==> config.mk <==
export PLATFORM = ihp-sg13g2
export DESIGN_NAME = wb_stage_pipelined
export DESIGN_NICKNAME = d
export VERILOG_FILES = /design/src/rtl/wb_stage_pipelined.sv
export SDC_FILE = /design/constraint.sdc
export NUM_CORES = 1
export LEC_CHECK = 0
export BUFFER_PORTS_ARGS = -buffer_cell sg13g2_buf_2
export CAP_MARGIN = 20
export CORE_AREA = 20 20 244 225
export CTS_BUF_LIST = sg13g2_buf_2 sg13g2_buf_4 sg13g2_buf_8
export DETAILED_ROUTE_END_ITERATION = 10
export DIE_AREA = 0 0 264 245
export MAX_ROUTING_LAYER = Metal4
export PLACE_DENSITY_LB_ADDON = 0.08
export SLEW_MARGIN = 20
export SYNTH_ARGS = -nofsm -noshare
export SYNTH_HDL_FRONTEND = slang
export SYNTH_SLANG_ARGS = --single-unit
==> constraint.sdc <==
create_clock -name Clock -period 1.1 [get_ports Clock]
set_input_delay 0.165 -clock Clock [delete_from_list [all_inputs] [get_ports Clock]]
set_output_delay 0.165 -clock Clock [all_outputs]
set_load 0.005 [all_outputs]
==> src/rtl/wb_stage_pipelined.sv <==
// Write-back stage: MEM/WB register, load extension, source select and a one-cycle bypass copy.
// Optional WB_RETIRE_COUNT_EN adds a 32-bit RetireCount output counting retired valid instructions.
module wb_stage_pipelined #(
    parameter int DATA_W             = 32,
    parameter int REG_ADDR_W         = 5,
    parameter int ZERO_REG_HARDWIRED = 1
) (
    input  logic                          Clock,
    input  logic                          Reset,
    input  logic                          Stall,
    input  logic                          Flush,
    input  logic                          InValid,
    input  logic                          InRegWrite,
    input  logic [REG_ADDR_W-1:0]         InWriteReg,
    input  logic [1:0]                    InWbSel,
    input  logic [DATA_W-1:0]             InALUResult,
    input  logic [DATA_W-1:0]             InR_Data,
    input  logic [DATA_W-1:0]             InLinkAddr,
    input  logic [DATA_W-1:0]             InUpperImm,
    input  logic [2:0]                    InLdMode,
    input  logic [$clog2(DATA_W/8)-1:0]   InByteOff,
    output logic                          RegWrite_out,
    output logic [REG_ADDR_W-1:0]         WriteReg_out,
    output logic [DATA_W-1:0]             regWriteData_output,
    output logic                          BypValid,
    output logic [REG_ADDR_W-1:0]         BypReg,
    output logic [DATA_W-1:0]             BypData
`ifdef WB_RETIRE_COUNT_EN
    ,
    output logic [31:0]                   RetireCount
`endif
);

    localparam int OFF_W = $clog2(DATA_W/8);

    // Selects the addressed byte/half lane and extends it; unknown modes fall back to the full word.
    function automatic logic [DATA_W-1:0] load_extend(
        input logic [DATA_W-1:0] word,
        input logic [2:0]        mode,
        input logic [OFF_W-1:0]  off
    );
        logic signed [7:0]  lane_b;
        logic signed [15:0] lane_h;
        logic [OFF_W-1:0]   hoff;
        hoff   = off >> 1;
        lane_b = word[8*off +: 8];
        lane_h = word[16*hoff +: 16];
        case (mode)
            3'd1:    load_extend = DATA_W'(lane_b);
            3'd2:    load_extend = DATA_W'($unsigned(lane_b));
            3'd3:    load_extend = DATA_W'(lane_h);
            3'd4:    load_extend = DATA_W'($unsigned(lane_h));
            default: load_extend = word;
        endcase
    endfunction

    logic                    vld_p1;
    logic                    regwrite_p1;
    logic [REG_ADDR_W-1:0]   wreg_p1;
    logic [1:0]              wbsel_p1;
    logic [DATA_W-1:0]       alu_p1;
    logic [DATA_W-1:0]       rdata_p1;
    logic [DATA_W-1:0]       link_p1;
    logic [DATA_W-1:0]       uimm_p1;
    logic [2:0]              ldmode_p1;
    logic [OFF_W-1:0]        byteoff_p1;

    logic                    vld_p2;
    logic [REG_ADDR_W-1:0]   breg_p2;
    logic [DATA_W-1:0]       bdata_p2;

    logic                    zero_reg_hit;
    logic [DATA_W-1:0]       wdata;

    // ---- MEM -> WB boundary (p0 inputs captured into p1) ----
    always_ff @(posedge Clock) begin
        if (Reset) begin
            vld_p1      <= 1'b0;
            regwrite_p1 <= 1'b0;
            wreg_p1     <= '0;
            wbsel_p1    <= '0;
            alu_p1      <= '0;
            rdata_p1    <= '0;
            link_p1     <= '0;
            uimm_p1     <= '0;
            ldmode_p1   <= '0;
            byteoff_p1  <= '0;
        end else if (Flush) begin
            vld_p1      <= 1'b0;
            regwrite_p1 <= 1'b0;
        end else if (!Stall) begin
            vld_p1      <= InValid;
            regwrite_p1 <= InRegWrite;
            wreg_p1     <= InWriteReg;
            wbsel_p1    <= InWbSel;
            alu_p1      <= InALUResult;
            rdata_p1    <= InR_Data;
            link_p1     <= InLinkAddr;
            uimm_p1     <= InUpperImm;
            ldmode_p1   <= InLdMode;
            byteoff_p1  <= InByteOff;
        end
    end

    always_comb begin
        wdata = alu_p1;
        case (wbsel_p1)
            2'd1:    wdata = load_extend(rdata_p1, ldmode_p1, byteoff_p1);
            2'd2:    wdata = link_p1;
            2'd3:    wdata = uimm_p1;
            default: wdata = alu_p1;
        endcase
    end

    assign zero_reg_hit        = (ZERO_REG_HARDWIRED != 0) && (wreg_p1 == '0);
    assign RegWrite_out        = vld_p1 & regwrite_p1 & ~zero_reg_hit;
    assign WriteReg_out        = wreg_p1;
    assign regWriteData_output = wdata;

    // ---- WB -> bypass boundary (p1 committed write copied into p2) ----
    always_ff @(posedge Clock) begin
        if (Reset) begin
            vld_p2   <= 1'b0;
            breg_p2  <= '0;
            bdata_p2 <= '0;
        end else if (Stall) begin
            // A held instruction must not be reported to decode a second time.
            vld_p2   <= 1'b0;
        end else begin
            vld_p2   <= RegWrite_out;
            breg_p2  <= wreg_p1;
            bdata_p2 <= wdata;
        end
    end

    assign BypValid = vld_p2;
    assign BypReg   = breg_p2;
    assign BypData  = bdata_p2;

`ifdef WB_RETIRE_COUNT_EN
    logic [31:0] retire_cnt;

    always_ff @(posedge Clock) begin
        if (Reset) begin
            retire_cnt <= '0;
        end else if (vld_p1 && !Stall) begin
            retire_cnt <= retire_cnt + 32'd1;
        end
    end

    assign RetireCount = retire_cnt;
`endif

endmodule

After elaboration in Yosys (flattened, before gate mapping)
Cells that the tools add are included.
{"block": "totals", "memories": 0, "input_bits": 146, "output_inout_bits": 76, "latchBits": 0, "mem_bits_ro": 0, "ram_bits": 0, "regBits": 180, "elab_cells": 33}
{"block": "op_classes", "n_div": 0, "n_bitwise": 5, "n_eq_ne": 7, "n_reduce_logical": 4, "add_sub_neg": 0, "magnitude_cmp": 0, "n_mux": 2, "shifts": 2, "mul": 0}
{"cell": "$pmux W32 S4", "n": 1}
{"cell": "$pmux W32 S3", "n": 1}
{"cell": "$shiftx A32 B6 Y16", "n": 1}
{"cell": "$shiftx A32 B6 Y8", "n": 1}
{"cell": "$eq A3 B2 Y1 const B", "n": 2}
{"cell": "$logic_not A5 Y1", "n": 1}
{"cell": "$eq A2 B2 Y1 const B", "n": 2}
{"cell": "$reduce_or A2 Y1", "n": 2}
{"cell": "$eq A3 B1 Y1 const B", "n": 1}
{"cell": "$eq A3 B3 Y1 const B", "n": 1}
{"cell": "$not A1 Y1", "n": 3}
{"cell": "$and A1 B1 Y1", "n": 2}
{"cell": "$eq A2 B1 Y1 const B", "n": 1}
{"cell": "$reduce_and A2 Y1", "n": 1}

Logic depth before layout (Yosys ltp)
Gate-level depths: netlist of the first run.
{"block": "logic_depth", "word_depth": 3, "ltp_mapped": 8, "depth_no_buf": 5}

Worst setup path after synthesis of the first run
Ideal clock, no wire load.
{"block": "synth_timing", "path_kind": "reg-to-output", "start": "register ldmode_p1[0]", "end": "output port regWriteData_output[16]", "slack_ns": -0.028, "path_stages_with_launch": 7, "required_ns": 0.935, "arrival_time_ns": 0.963, "path_buffers": 2, "cell_sequence": "dfrbpq_1 buf_16 nor2_2 xnor2_1 buf_8 a21oi_2 o21ai_1"}
{"block": "synth_via", "elab_chain_cells": 3, "word_cells_on_any_way": 6, "classes_between": "eq/ne: 4; mux: 2"}
{"element": "start: declaration", "line": "65", "text": "logic [2:0] ldmode_p1;"}
{"element": "start signal: assignment", "line": "100", "text": "ldmode_p1 <= InLdMode;"}
{"element": "$eq A3 B3 Y1, or another cell as far along", "line": "48", "text": "case (mode)"}
{"element": "$pmux W32 S4 *", "line": "48"}
{"element": "$pmux W32 S3 *", "line": "107", "text": "case (wbsel_p1)"}
{"element": "end: declaration", "line": "24", "text": "output logic [DATA_W-1:0] regWriteData_output,"}
Mark *: on every way between the ends. The rest lies on a longest branch, timed or not.

Final worst setup path of the first run
{"block": "layout_timing", "start": "register ldmode_p1[1]", "end": "output port regWriteData_output[3]"}
Same word-level chain as after synthesis.

==> metrics.yaml, run 1 <==
yosys.area.top_type: "dfrbpq_1"
crit_arrival_ns: 1.43
grt.overflow.total: 0
die-area_um2: 64700
grt_setup_unrepaired: "true"
final_cells: 1759
crit_path_frequent_cell: "buf_4"
slew_headroom_pct: 90.8
fill_cells: 2656
finalCritPeriodShare_pct: 145
grt_max_degree: 17
avgSynthCellArea_um2: 15.5
setup-violations-final: 64
period_needed_ns: 1.59
htreeDepth: 5
hold_path.class: "primary input to flip-flop"
cts_made_buffers: 49
synthDistinctLibCells: 32
pre_cts_ws_ns: -0.223
syn_inst: 1120
grt_antenna_before_repair: 0
synth_top_area_share_pct: 50.9
path_max_fanout: 6
dp_hpwl_um: 38000
cp-start-kind: "flip-flop"
crit_required_ns: 0.94
p_switching_mw: 3.01
drc: 0
hold_violations: 0
ios: 222
grt_pass1_wl_um: 69300
clkSinkCount: 180
routed_wirelength_um: 46200
rows: 53
grt_pass1_vias: 9960
vias_per_cell: 5.19
violations: "max-fanout violations, negative setup slack"
die_height_um: 245
yosys-top-cells-count: "327 x nand2_1, 207 x a21oi_1, 180 x dfrbpq_1"
cts_tree: "done"
antenna_cells: 0
syn_to_final_growth_pct: 39.3
drtAntennaViolNets: 0
design_power_total_mw: 16.3
design_area_um2: 24100
critical_path_class: "flip-flop to output pin"
max_slew.worst_pin.slew_ns: 0.232
seqPwrFrac_pct: 57.2
drt_iter0_markers: 302
multi_input_area_um2: 7390
synth_seq_cells: 180
dp.cells: 1654
cp_slowest_cell: "dfrbpq_2"
clk_latency_ns: 0.31
switching_share_pct: 18.4
tap_cells: 0
p_leak_nw: 1420
first_pass_iters: 4
io_buffers: 221
syn-cell-area_um2: 17300
drive_gt1_share_pct: 26.4
internal_power_mw: 13.3
synth-main-ff-cell: "dfrbpq_1"
drt-metal2-wl_um: 23400
grt.total_usage_pct: 12.8
die_w_um: 264
path_clk_slew_ns: 0.03
worstPathCellList: "buf_4, buf_8, xnor2_1, nor2_1, a221oi_1, buf_4, buf_1, a21oi_2, nand2_2, buf_2"
layout.nets: 1895
seqCellArea_um2: 8830
clockBufferDepth: 3
synthTopCellsByArea: "dfrbpq_1 51%, nand2_1 14%, a21oi_1 11%"
endpoint_kind: "output pin"
drv_fanout: 1
yosysMostFrequentCell: "nand2_1"
yosysWarnings: 1
start_util_pct: 38.7
cts_root_buffer: "buf_8"
place.gp.congestion: 0.668
metal4_length_um: 307
drv_slew: 0
wl_metal3_um: 22600
setup_slack_ns: -0.490
placedInstanceArea_um2: 22200
vias: 9126
holdWs_ns: 0.0272
routedWlPerCell_um: 26.3
comb_power_share_pct: 10.2
status: "complete, but fails checks"
powerDensity_nw_per_um2: 677
p_clk_share_pct: 32.5
cp_slowest_stage_delay_ns: 0.20
peakVddDrop_uv: 9510
coreArea_um2: 44800
max_clock_freq_mhz: 629
fin_worst_skew_ns: 0.00410
ys_seq_area_share_pct: 50.9
drv_cap: 0
[per-stage QoR]
step           setup TNS [ns]  utilization [%]
5_1_grt                -23.45             53.9
4_1_cts                -17.80             53.4
3_5_place_dp            -7.88             49.6
2_1_floorplan          -0.350                -
3_3_place_gp            -7.08             49.6
6_report               -17.18             53.9
[layer usage]
layer,global-route usage (%),share of wire [%],vias up
Metal1,-,-,4967
Metal2,21.0,51,4084
Metal3,16.6,49,75
Metal4,0,0.66,0
Metal5,-,0,-
[worst paths after layout]
| kind | cells after the start | slack [ns] | to | from |
|---|---|---|---|---|
| worst max register to register | 12 | -0.37 | BypData[2] | ldmode_p1[1] |
| worst min-delay path | 3 | 0.03 | link_p1[13] | InLinkAddr[13] |
| worst min register to register | 2 | 0.29 | uimm_p1[7] | uimm_p1[7] |
| worst max-delay path | 10 | -0.49 | regWriteData_output[3] | ldmode_p1[1] |
[final cells by class]
| type | count | share of cell area (%) |
|---|---|---|
| flip-flops and latches | 180 | 36.6 |
| repair buffers | 499 | 21.4 |
| clock inverters | 12 | 0.271 |
| multi-input cells | 796 | 30.6 |
| inverters | 43 | 0.977 |
| clock buffers | 49 | 4.79 |
| tie cells | 180 | 5.41 |
[what timing repair did]
| item | CTS | global route |
|---|---|---|
| hold endpoints to repair | 3 | 3 |
| setup endpoints to repair | 65 | 65 |
| hold buffers | 2 | 3 |
| setup buffers | 37 | 17 |
| pin swaps | 43 | 20 |
| gates resized for setup | 42 | 24 |
[critical path, delay by kind of cell (launching register included)]
| family | cells | cell delay, ns |
|---|---|---|
| DFF | 1 | 0.20 |
| and+or+nand+nor | 2 | 0.10 |
| xor gates and xnor gates | 1 | 0.11 |
| buffers and inverters | 5 | 0.50 |
| AOI/OAI and AO/OA | 2 | 0.20 |
[flip-flops by register name, indices dropped and copies added (netlist names)]
name and count:
regwrite_p1 1, rdata_p1 32, BypValid 1, link_p1 32, ldmode_p1 3, WriteReg_out 5
vld_p1 1, byteoff_p1 2, alu_p1 32, BypReg 5, uimm_p1 32, wbsel_p1 2
BypData 32
[power by group through the flow]
| stage | clock (mW) | sequential, mW | combinational (mW) |
|---|---|---|---|
| 5_1_grt | 5.64 | 9.38 | 1.85 |
| 2_1_floorplan | 0 | 9.37 | 0.799 |
| 3_5_place_dp | 0 | 9.43 | 1.58 |
| 4_1_cts | 5.37 | 9.36 | 1.65 |
| 3_3_place_gp | 0 | 9.43 | 1.56 |
| 6_report | 5.32 | 9.36 | 1.67 |
[placed cells by master, fill, tap and decap left out, drive strengths merged, types with 5 or more instances in the layout]
cell / synthesis / final
and2: 10 / 10
nand2b: 23 / 23
nand2: 327 / 327
inv: 43 / 55
o21ai: 69 / 69
buf: 100 / 543
a221oi: 17 / 17
nand3b: 9 / 9
tiehi: 1 / 180
a22oi: 17 / 17
nor2: 14 / 14
nor2b: 29 / 29
mux2: 24 / 24
dfrbpq: 180 / 180
a21oi: 243 / 243
dlygate4sd3: 0 / 5
[cells by family after synthesis]
logic type | share of synthesized area [%]
DFF | 50.9
and+or+nand+nor | 18.7
other | 0.0419
muxes | 2.95
AOI/OAI and AO/OA | 20.0
buffers and inverters | 7.13
xor gates and xnor gates | 0.335
Power figures use the tool's default switching activity.
==> run 2, diff against run 1 <==
==> constraint.sdc (replaced) <==
create_clock -name Clock -period 1.52 [get_ports Clock]
set_input_delay 0.228 -clock Clock [delete_from_list [all_inputs] [get_ports Clock]]
set_output_delay 0.228 -clock Clock [all_outputs]
set_load 0.005 [all_outputs]
==> metrics.yaml, run 2 (synthesized netlist as in run 1, its figures left out) <==
status: "complete, but fails checks"
violations: "max-fanout violations, negative setup slack"
grt.overflow.total: 0  # unchanged
grt_pass1_wl_um: 70400  # +1.6%
fin_worst_skew_ns: 0.0144  # +0.0103 ns
drt_iter0_markers: 393  # +30%
crit_arrival_ns: 1.42  # about the same
drv_fanout: 1  # unchanged
crit_required_ns: 1.29  # +0.35 ns
clk_latency_ns: 0.32  # about the same
layout_commonest_cell: "nand2_1"
setup_tns_ns: -1.76  # +15.42 ns
period_needed_ns: 1.64
cts_tree: "done"
tap_cells: 0  # unchanged
die-area_um2: 64700  # unchanged
max_slew.worst_pin.slew_ns: 0.296  # +0.0640 ns
final_cell_mix: "318 x nand2_1, 271 x buf_2, 197 x a21oi_1"
routed_wirelength_um: 47000  # +1.5%
cp-start-kind: "flip-flop"
path_max_fanout: 5  # -1
ios: 222  # unchanged
clkSinkCount: 180  # unchanged
start_util_pct: 38.7  # unchanged
endpoint_kind: "output pin"
routedWlPerCell_um: 27.2  # +3.3%
first_pass_iters: 4  # unchanged
cts_root_buffer: "buf_8"
die_height_um: 245  # unchanged
path_clk_slew_ns: 0.03  # about the same
grt_max_degree: 17  # unchanged
setup_slack_ns: -0.123  # +0.367 ns
finalCritPeriodShare_pct: 108
place.gp.congestion: 0.673  # +0.69%
rows: 53  # unchanged
powerDensity_nw_per_um2: 502  # -26%
vias_per_cell: 5.28  # +1.9%
vias: 9137  # +0.12%
dp_hpwl_um: 37400  # -1.7%
hold_path.class: "primary input to flip-flop"
max_clock_freq_mhz: 609
antenna_cells: 0  # unchanged
hold_violations: 0  # unchanged
drc: 0  # unchanged
peakVddDrop_uv: 10800  # +14%
setup-violations-final: 33  # -48%
layout.nets: 1865  # -1.6%
drive_gt1_share_pct: 25.1  # -1.3 points
clockBufferDepth: 3  # unchanged
die_w_um: 264  # unchanged
grt_pass1_vias: 9801  # -1.6%
syn_to_final_growth_pct: 35.4
drv_cap: 0  # unchanged
critical_path_class: "flip-flop to output pin"
htreeDepth: 5  # unchanged
grt_setup_unrepaired: "true"
holdWs_ns: 0.0722  # +0.0450 ns
p_leak_nw: 1450  # +1.9%
regToRegSetupSlack_ns: -0.10  # +0.27 ns
grt_antenna_before_repair: 0  # unchanged
drv_slew: 0  # unchanged
slew_headroom_pct: 88.2  # -2.6 points
grt.total_usage_pct: 13.1  # +0.30 points
cts_made_buffers: 49  # unchanged
io_buffers: 221  # unchanged
coreArea_um2: 44800  # unchanged
drtAntennaViolNets: 0  # unchanged
==> run 2: cell type report <==
type / count / area [um^2]
clock buffers: 49 / 1160
clock inverters: 12 / 65.3
fillers: 2688 / 21300
inverters: 43 / 247
multi-input cells: 796 / 7400
flip-flops and latches: 180 / 8830
tie cells: 180 / 1310
repair buffers: 469 / 4470
==> run 2: through the flow <==
step / util [%] / instances / worst slack [ns] / power [mW] / cell area (um^2)
2_1_floorplan: - / 1299 / 0.329 / 7.36 / 18600
3_3_place_gp: 47.0 / 1578 / 0.0771 / 7.83 / 21100
3_5_place_dp: 47.0 / 1579 / 0.0189 / 7.84 / 21100
4_1_cts: 51.9 / 1716 / -0.0974 / 11.8 / 23300
5_1_grt: 52.4 / 1729 / -0.209 / 12.2 / 23500
6_report: 52.4 / 1729 / -0.123 / 11.8 / 23500
==> run 2: repair_timing <==
action,4_1_cts,5_1_grt
setup endpoints to repair,32,35
resized for setup,71,20
pin swaps,36,25
setup buffers,76,18
hold buffers,0,0
==> run 2: critical path, cell delays in order, from the launching register on <==
cell	delay, ns
dfrbpq_2	0.21
nor2_2	0.11
buf_2	0.12
xnor2_1	0.11
buf_8	0.12
buf_1	0.08
a21oi_2	0.05
o21ai_1	0.17
buf_2	0.13
==> run 2: routing by layer <==
layer	wire, um	up-vias	global-route usage (%)
Metal1	-	4909	-
Metal2	23200	4093	21.7
Metal3	22900	135	16.8
Metal4	888	0	0
Metal5	0	-	-
==> run 2: power by group <==
part | internal (mW) | switching (mW) | total, mW
clock network | 2.39 | 1.48 | 3.87
logic | 0.528 | 0.606 | 1.13
registers | 6.67 | 0.104 | 6.78
total | 9.59 | 2.19 | 11.8
==> run 2: path summary, 6_finish.rpt <==
check / endpoint / from / cells past startpoint
worst max-delay path: regWriteData_output[16] / ldmode_p1[1] / 8
worst min-delay path: regwrite_p1 / Flush / 2
worst max register to register: BypData[3] / ldmode_p1[1] / 14
worst min register to register: link_p1[20] / link_p1[20] / 2
==> run 3, diff against run 2 <==
--- a/config.mk
+++ b/config.mk
@@ -7,13 +7,14 @@
 export LEC_CHECK = 0
 export BUFFER_PORTS_ARGS = -buffer_cell sg13g2_buf_2
 export CAP_MARGIN = 20
-export CORE_AREA = 20 20 244 225
+export CORE_AREA = 25 25 249 230
 export CTS_BUF_LIST = sg13g2_buf_2 sg13g2_buf_4 sg13g2_buf_8
 export DETAILED_ROUTE_END_ITERATION = 10
-export DIE_AREA = 0 0 264 245
+export DIE_AREA = 0 0 274 255
 export MAX_ROUTING_LAYER = Metal4
 export PLACE_DENSITY_LB_ADDON = 0.08
 export SLEW_MARGIN = 20
 export SYNTH_ARGS = -nofsm -noshare
 export SYNTH_HDL_FRONTEND = slang
 export SYNTH_SLANG_ARGS = --single-unit
+export TNS_END_PERCENT = 20
==> constraint.sdc (replaced) <==
create_clock -name Clock -period 1.54 [get_ports Clock]
set_input_delay 0.231 -clock Clock [delete_from_list [all_inputs] [get_ports Clock]]
set_output_delay 0.231 -clock Clock [all_outputs]
set_load 0.005 [all_outputs]
==> metrics.yaml, run 3 (synthesized netlist as in run 1, its figures left out) <==
routedWlPerCell_um: 27.7  # +2.0%
crit_buf_inv: 4  # unchanged
cts_hold_buf: 0  # unchanged
crit_path_start: "ldmode_p1[0]"
cp_top_family: "buffers and inverters"
r2r-end: "BypData[12]"
layout.nets: 1816  # -2.6%
drv_cap: 0  # unchanged
htreeDepth: 5  # unchanged
die-area_um2: 69900  # +8.0%
peakVddDrop_uv: 7000  # -36%
final_cell_mix: "324 x nand2_1, 269 x buf_2, 200 x a21oi_1"
violations: "max-fanout violations, negative setup slack"
die_height_um: 255  # +4.1%
p_leak_nw: 1480  # +2.3%
status: "complete, but fails checks"
drt_iter0_markers: 405  # +3.1%
r2r_cells: 13  # -1
path_max_fanout: 4  # -1
drv_slew: 0  # unchanged
cts_tree: "done"
clockBufferDepth: 3  # unchanged
syn_to_final_growth_pct: 31.8
grt.overflow.total: 0  # unchanged
critical_path_class: "flip-flop to output pin"
clk_latency_ns: 0.31  # about the same
seqCellArea_um2: 8830  # unchanged
cp-start-kind: "flip-flop"
place.gp.congestion: 0.700  # +4.0%
setup-violations-final: 31  # -6.1%
grt_antenna_before_repair: 0  # unchanged
grt.total_usage_pct: 11.9  # -1.2 points
design_area_um2: 22800  # -2.7%
pre_cts_ws_ns: 0.0796  # +0.0607 ns
fill_cells: 2647  # -1.5%
cp_slowest_cell: "dfrbpq_2"
start_util_pct: 38.8  # +0.083 points
powerDensity_nw_per_um2: 504  # +0.39%
max_clock_freq_mhz: 609
grt_pass1_vias: 9487  # -3.2%
endpoint_kind: "output pin"
hp-start: "Flush"
multi_input_area_um2: 7350  # -0.66%
min_to: "regwrite_p1"
max_slew.worst_pin.slew_ns: 0.250  # -0.0455 ns
ios: 222  # unchanged
routed_wirelength_um: 46500  # -0.92%
cts_made_buffers: 49  # unchanged
path_clk_slew_ns: 0.03  # about the same
final_cells: 1680  # -2.8%
vias: 8921  # -2.4%
drtAntennaViolNets: 0  # unchanged
hold_violations: 0  # unchanged
die_w_um: 274  # +3.8%
finalCritPeriodShare_pct: 107
crit_required_ns: 1.31  # +0.02 ns
hold_path.class: "primary input to flip-flop"
cp_slowest_stage_delay_ns: 0.21  # about the same
crit_path_frequent_cell: "buf_2"
drv_fanout: 1  # unchanged
crit_arrival_ns: 1.41  # about the same
setup_slack_ns: -0.101  # +0.0219 ns
layout_commonest_cell: "nand2_1"
cts_root_buffer: "buf_8"
first_pass_iters: 4  # unchanged
antenna_cells: 0  # unchanged
reg2reg_from: "ldmode_p1[1]"
design_power_total_mw: 11.5  # -2.3%
io_buffers: 221  # unchanged
whs_path_depth: 2  # unchanged
clkSinkCount: 180  # unchanged
grt_setup_unrepaired: "true"
drc: 0  # unchanged
fin_worst_skew_ns: 0.00600  # -0.00844 ns
drive_gt1_share_pct: 24.1  # -0.99 points
coreArea_um2: 44700  # -0.21%
vias_per_cell: 5.31  # +0.48%
period_needed_ns: 1.64
regToRegSetupSlack_ns: -0.08  # +0.02 ns
dp.cells: 1574  # -0.32%
rows: 53  # unchanged
placedInstanceArea_um2: 21000  # -0.48%
dp_hpwl_um: 38300  # +2.6%
grt_max_degree: 17  # unchanged
tap_cells: 0  # unchanged
worstPathCellList: "buf_1, nor2b_2, a22oi_1, nor2b_2, buf_2, a221oi_1, buf_2, nor2b_1, buf_2"
grt_pass1_wl_um: 68300  # -2.9%
slew_headroom_pct: 90.0  # +1.8 points
==> run 3: worst max path at each step <==
stage / slack (ns) / cells after the start / endpoint
global placement: 0.11 / 7 / regWriteData_output[11]
detailed placement: 0.08 / 7 / regWriteData_output[11]
global route: -0.23 / 7 / regWriteData_output[12]
finish: -0.10 / 9 / regWriteData_output[10]
floorplan: 0.35 / 6 / regWriteData_output[16]
CTS: -0.12 / 7 / regWriteData_output[12]
==> run 3: what timing repair did <==
item                                    in CTS  in global routing
setup buffers                               39                  7
pin swaps                                   33                 14
endpoints found under the setup margin      32                 34
gates resized for setup                     53                 16
==> run 3: final cells by class <==
cell class | count | share of cell area [%]
clock buffer | 49 | 5.06
clock inverter | 12 | 0.286
tie | 180 | 5.72
timing repair buffer | 420 | 17.1
sequential | 180 | 38.7
inverter | 43 | 1.02
multi-input combinational | 796 | 32.2
==> run 3: layer usage <==
| metal | vias to the layer above | routed length [um] | GRT usage, % |
|---|---|---|---|
| Metal5 | - | 0 | - |
| Metal4 | 0 | 741 | 0 |
| Metal3 | 132 | 23200 | 15.7 |
| Metal2 | 3973 | 22500 | 19.0 |
| Metal1 | 4816 | - | - |
==> run 3: power by group <==
group          switching [mW]  internal [mW]
Clock                    1.42           2.35
Sequential             0.0977           6.59
Combinational           0.578          0.475
Total                    2.10           9.41
==> run 3: per-stage QoR <==
step                      TNS, ns  util, %  hold WS (ns)
after CTS                   -2.22     50.8        0.0489
after detailed placement        0     46.9         0.287
final                       -1.52     51.1        0.0750
after global routing        -5.72     51.1        0.0387
after global placement          0     46.9         0.283
after floorplan                 0        -         0.276
